## src/rtl/box_plotter_pkg.sv

```systemverilog
// rtl/box_plotter_pkg.sv - shared types and screen constants for the tile drawing path
package box_plotter_pkg;

    typedef enum logic [1:0] {
        IDLE = 2'd0,
        DRAW = 2'd1,
        DONE = 2'd2
    } state_t;

    // Tiles are one pixel smaller than the grid pitch so neighbours keep a 1-pixel gap.
    localparam int BOX_W_DEF = 10;
    localparam int BOX_H_DEF = 7;
    localparam int PITCH_X   = 11;
    localparam int PITCH_Y   = 8;
    localparam int ORIGIN_X  = 28;
    localparam int ORIGIN_Y  = 30;

    localparam logic [2:0] COLOUR_RED   = 3'b100;
    localparam logic [2:0] COLOUR_WHITE = 3'b111;
    localparam logic [2:0] COLOUR_BLACK = 3'b000;

endpackage

```

## src/rtl/box_plotter_raster_counter.sv

```systemverilog
// rtl/box_plotter_raster_counter.sv - row-major dx/dy scan counter with last-column/last-pixel flags
module box_plotter_raster_counter #(
    parameter int BOX_W = 10,
    parameter int BOX_H = 7,
    localparam int XW = $clog2(BOX_W),
    localparam int YW = $clog2(BOX_H)
) (
    input  logic          clock,
    input  logic          reset,
    input  logic          i_clear,
    input  logic          i_en,
    output logic [XW-1:0] o_dx,
    output logic [YW-1:0] o_dy,
    output logic          o_last_col,
    output logic          o_last_row,
    output logic          o_last_pixel
);

    localparam logic [XW-1:0] X_LAST = XW'(BOX_W - 1);
    localparam logic [YW-1:0] Y_LAST = YW'(BOX_H - 1);

    logic [XW-1:0] r_dx;
    logic [YW-1:0] r_dy;

    always_ff @(posedge clock) begin
        if (reset || i_clear) begin
            r_dx <= '0;
            r_dy <= '0;
        end else if (i_en) begin
            if (r_dx == X_LAST) begin
                r_dx <= '0;
                // Wrapping dy as well leaves the counter at the origin after the last pixel.
                r_dy <= (r_dy == Y_LAST) ? '0 : r_dy + YW'(1);
            end else begin
                r_dx <= r_dx + XW'(1);
            end
        end
    end

    assign o_dx         = r_dx;
    assign o_dy         = r_dy;
    assign o_last_col   = (r_dx == X_LAST);
    assign o_last_row   = (r_dy == Y_LAST);
    assign o_last_pixel = o_last_col && o_last_row;

endmodule

```

## src/rtl/box_plotter.sv

```systemverilog
// rtl/box_plotter.sv - rasters one filled or outlined BOX_W x BOX_H tile into the VGA pixel-write port
module box_plotter
    import box_plotter_pkg::*;
#(
    parameter int BOX_W = BOX_W_DEF,
    parameter int BOX_H = BOX_H_DEF
) (
    input  logic       clock,
    input  logic       reset,
    input  logic       go,
    input  logic [7:0] x_in,
    input  logic [7:0] y_in,
    input  logic [2:0] colour_in,
    input  logic       draw_full,
    output logic [7:0] vga_x,
    output logic [7:0] vga_y,
    output logic [2:0] vga_colour,
    output logic       plot,
    output logic       busy,
    output logic       done
);

    localparam int XW = $clog2(BOX_W);
    localparam int YW = $clog2(BOX_H);

    state_t        r_state;
    state_t        w_next;
    logic [7:0]    r_x0;
    logic [7:0]    r_y0;
    logic [2:0]    r_colour;
    logic          r_full;
    logic [XW-1:0] w_dx;
    logic [YW-1:0] w_dy;
    logic          w_last_col;
    logic          w_last_row;
    logic          w_last_pixel;
    logic          w_border;

    box_plotter_raster_counter #(
        .BOX_W (BOX_W),
        .BOX_H (BOX_H)
    ) u_raster (
        .clock        (clock),
        .reset        (reset),
        .i_clear      (r_state == IDLE),
        .i_en         (r_state == DRAW),
        .o_dx         (w_dx),
        .o_dy         (w_dy),
        .o_last_col   (w_last_col),
        .o_last_row   (w_last_row),
        .o_last_pixel (w_last_pixel)
    );

    always_ff @(posedge clock) begin
        if (reset) begin
            r_state  <= IDLE;
            r_x0     <= '0;
            r_y0     <= '0;
            r_colour <= '0;
            r_full   <= 1'b0;
        end else begin
            r_state <= w_next;
            // Request fields are captured only on acceptance, so later input changes cannot disturb a tile.
            if (r_state == IDLE && go) begin
                r_x0     <= x_in;
                r_y0     <= y_in;
                r_colour <= colour_in;
                r_full   <= draw_full;
            end
        end
    end

    always_comb begin
        w_next = r_state;
        case (r_state)
            IDLE:    if (go) w_next = DRAW;
            DRAW:    if (w_last_pixel) w_next = DONE;
            DONE:    w_next = IDLE;
            default: w_next = IDLE;
        endcase
    end

    assign w_border   = (w_dx == '0) || w_last_col || (w_dy == '0) || w_last_row;
    assign vga_x      = r_x0 + 8'(w_dx);
    assign vga_y      = r_y0 + 8'(w_dy);
    assign vga_colour = (r_state == DRAW) ? r_colour : 3'b000;
    assign plot       = (r_state == DRAW) && (r_full || w_border);
    assign busy       = (r_state == DRAW) || (r_state == DONE);
    assign done       = (r_state == DONE);

endmodule

```

## config.mk

```make
export PLATFORM = ihp-sg13g2
export DESIGN_NAME = box_plotter
export DESIGN_NICKNAME = d
export VERILOG_FILES = /design/src/rtl/box_plotter_pkg.sv /design/src/rtl/box_plotter_raster_counter.sv /design/src/rtl/box_plotter.sv
export SDC_FILE = /design/constraint.sdc
export NUM_CORES = 1
export LEC_CHECK = 0
export ABC_AREA = 1
export BUFFER_PORTS_ARGS = -buffer_cell sg13g2_buf_2
export CORE_MARGIN = 20
export CORE_UTILIZATION = 50
export CTS_CLUSTER_DIAMETER = 40
export DETAILED_ROUTE_END_ITERATION = 8
export PLACE_DENSITY = 0.73
export SKIP_CTS_REPAIR_TIMING = 1
export SLEW_MARGIN = 10
export SYNTH_ARGS = -nofsm -noshare
export SYNTH_HDL_FRONTEND = slang
export SYNTH_SLANG_ARGS = --single-unit
```

## constraint.sdc

```tcl
create_clock -name clock -period 1.85 [get_ports clock]
set_input_delay 0.2775 -clock clock [delete_from_list [all_inputs] [get_ports clock]]
set_output_delay 0.2775 -clock clock [all_outputs]
set_load 0.02 [all_outputs]
```

==> impl_metrics.yaml <==
detailed_routing:
  drt-total-wl_um: 5190
  drc_errors: 0
  drtPass1Iterations: 4
  wl_metal2_um: 2960
  drt_iter0_markers: 58
  route.vias.total: 1396
  viasPerCell: 4.93
  dr.max_layer_used: "Metal4"
  ant_nets: 0
  wl_metal4_um: 61
  wl_per_cell_um: 18.4
  wl_metal3_um: 2170
clock_tree:
  clk_pin_slew_ns: 0.04
  cts-root-buf: "buf_4"
  htree_levels: 3
  cts_tree: "done"
  cts_max_path_buffers: 2
  clkLatencyLatePin_ns: 0.22
  cts_sinks: 29
  numCtsBuffers: 9
power_and_ir_drop:
  ir_drop_uv: 3070
  power_leakage_nw: 125
  finalPower_mw: 1.38
  p_per_area_mw_per_mm2: 379
final_layout:
  final_util_pct: 67.1
  layout-drive-gt1-share_pct: 21.2
  areaGrowthSynthToFinish_pct: 26.1
  final_area_mm2: 0.00365
  nets: 305
  instances_no_fill: 283
  diodes: 0
sta:
  drv_fanout: 0
  hold_ws_ns: 0.189
  setup_violations: 0
  fin_tns_setup_ns: 0
  rsz0062_at_grt: "no"
  slew_viol_final: 0
  post-route-period-util_pct: 87.8
  fmax_mhz: 615
  slew_headroom_pct: 85.2
  fin_crit_ns: 1.63
  tightest_slew_ns: 0.371
  timing.final.ws_setup_ns: 0.225
  hold_viol: 0
  finalClockSkew_ns: 0.00363
global_route:
  grt_pass1_vias: 1449
  antenna_found_initial: 0
  grt_first_pass_wirelength_um: 8340
  grt_max_degree: 9
  grtUsageTotal_pct: 5.60
  gr-total-overflow: 0
setup_path:
  end_kind: "primary output"
  crit_path_end: "vga_y[7]"
  reg2reg_from: "u_raster.o_dx[3]$_SDFFE_PP0P_"
  reg2reg_to: "u_raster.o_dy[2]$_SDFFE_PP0P_"
  reg2regPathDepth: 7
  critical_path_class: "register to primary output"
  rrSetupSlack_ns: 0.72
  crit_start: "u_raster.o_dy[1]$_SDFFE_PP0P_"
  crit_arrival_ns: 1.35
  critPathMaxFanout: 8
  cp.required_ns: 1.57
  critPathLaunchType: "register"
floorplanning:
  initial_core_util_pct: 53.2
  num_tap_cells: 0
  core_mm2: 0.00545
  num_rows: 19
  die_y_um: 116
  dieWidth_um: 116
  dieArea_mm2: 0.0135
  pin_count: 45
placement:
  place_hpwl_um: 4240
  dpl-instance-area_mm2: 0.00351
  place_ws_ns: 0.450
  place_congestion: 0.528
  dp_cells: 271
  port_buffers: 44
logic_synthesis:
  ys_seq_elements: 29
  syn_inst: 198
  ys.flop_type: "dfrbpq_1"
  synth_area_leaders: "dfrbpq_1 49%, o21ai_1 8.5%, a21oi_1 8.1%, inv_1 5.8%, nand2_1 4.8%"
  netlist_area_mm2: 0.00290
  synth_top_area_share_pct: 49.0
  avgSynthCellArea_um2: 14.6
  yosysWarningCount: 1
  synth-seq-area-share_pct: 49.0
  yosys-top-cells-count: "31 x inv_1, 29 x dfrbpq_1, 27 x o21ai_1"
  yosysUniqueCellTypes: 19
  yosysTopAreaCell: "dfrbpq_1"
  synth.most_common_cell: "inv_1"
flow_run:
  cap_violations: 0
hold_path:
  min_path_type: "input port to register"
status:
  status: "complete, no violations"
-- final cells by class --
type	instances	area, µm²
repair buffers	52	457
fillers	300	1790
clock inverters	3	16.3
tie cells	29	210
inverters	31	169
clock buffers	9	131
flip-flops and latches	29	1420
multi-input cells	130	1250
-- critical path: stages (launching register included) --
cell and delay (ns):
dfrbpq_1 0.26, nor2_1 0.07, o21ai_1 0.13, nand2_1 0.07
o21ai_1 0.08, nand2_2 0.10, nor3_2 0.14, nand2_2 0.07
xnor2_1 0.10, buf_2 0.10
-- cells by family after synthesis --
| family | Yosys count | synth area share (%) |
|---|---|---|
| compound gates | 53 | 16.6 |
| xor+xnor | 18 | 9.02 |
| buf+inv | 38 | 7.58 |
| flops | 29 | 49.0 |
| other cells | 1 | 0.250 |
| simple gates | 59 | 17.5 |
-- worst min-delay path by stage --
stage	startpoint	to	slack [ns]	cells past startpoint
2_1_floorplan	r_full$_SDFFE_PP0P_	r_full$_SDFFE_PP0P_	0.27	2
3_3_place_gp	r_full$_SDFFE_PP0P_	r_full$_SDFFE_PP0P_	0.28	2
3_5_place_dp	r_full$_SDFFE_PP0P_	r_full$_SDFFE_PP0P_	0.28	2
4_1_cts	reset	r_state[0]$_SDFFE_PP0P_	0.18	2
5_1_grt	reset	r_state[0]$_SDFFE_PP0P_	0.17	2
6_report	reset	r_state[0]$_SDFFE_PP0P_	0.19	2
-- metal layers --
metal   up-vias  GRT usage [%]
Metal1      802              -
Metal2      579           14.9
Metal3       15           8.39
Metal4        0              0
Metal5        -              0
-- sequential cells by signal, summed over array words and instances (netlist names) --
signal and count:
r_y0 8, r_full 1, r_state 2, r_x0 8
u_raster.o_dy 3, u_raster.o_dx 4, r_colour 3
-- layout by cell type (no fill, tap or decap), types with 3 or more instances in the layout --
cell type	Yosys	final
nor2_1	14	14
nand4_1	3	3
buf_2	0	44
buf_4	0	9
nor4_1	3	3
nand2_1	19	19
xor2_1	9	9
nor3_1	6	6
buf_1	7	8
inv_1	31	34
tiehi	1	29
xnor2_1	9	9
nand2_2	6	6
a21oi_1	26	26
dfrbpq_1	29	29
o21ai_1	27	27
-- where the power goes --
part / switching (mW) / internal [mW]
clock network: 0.151 / 0.182
registers: 0.0151 / 0.891
logic: 0.0869 / 0.0580
total: 0.253 / 1.13
Power figures use the tool's default switching activity.
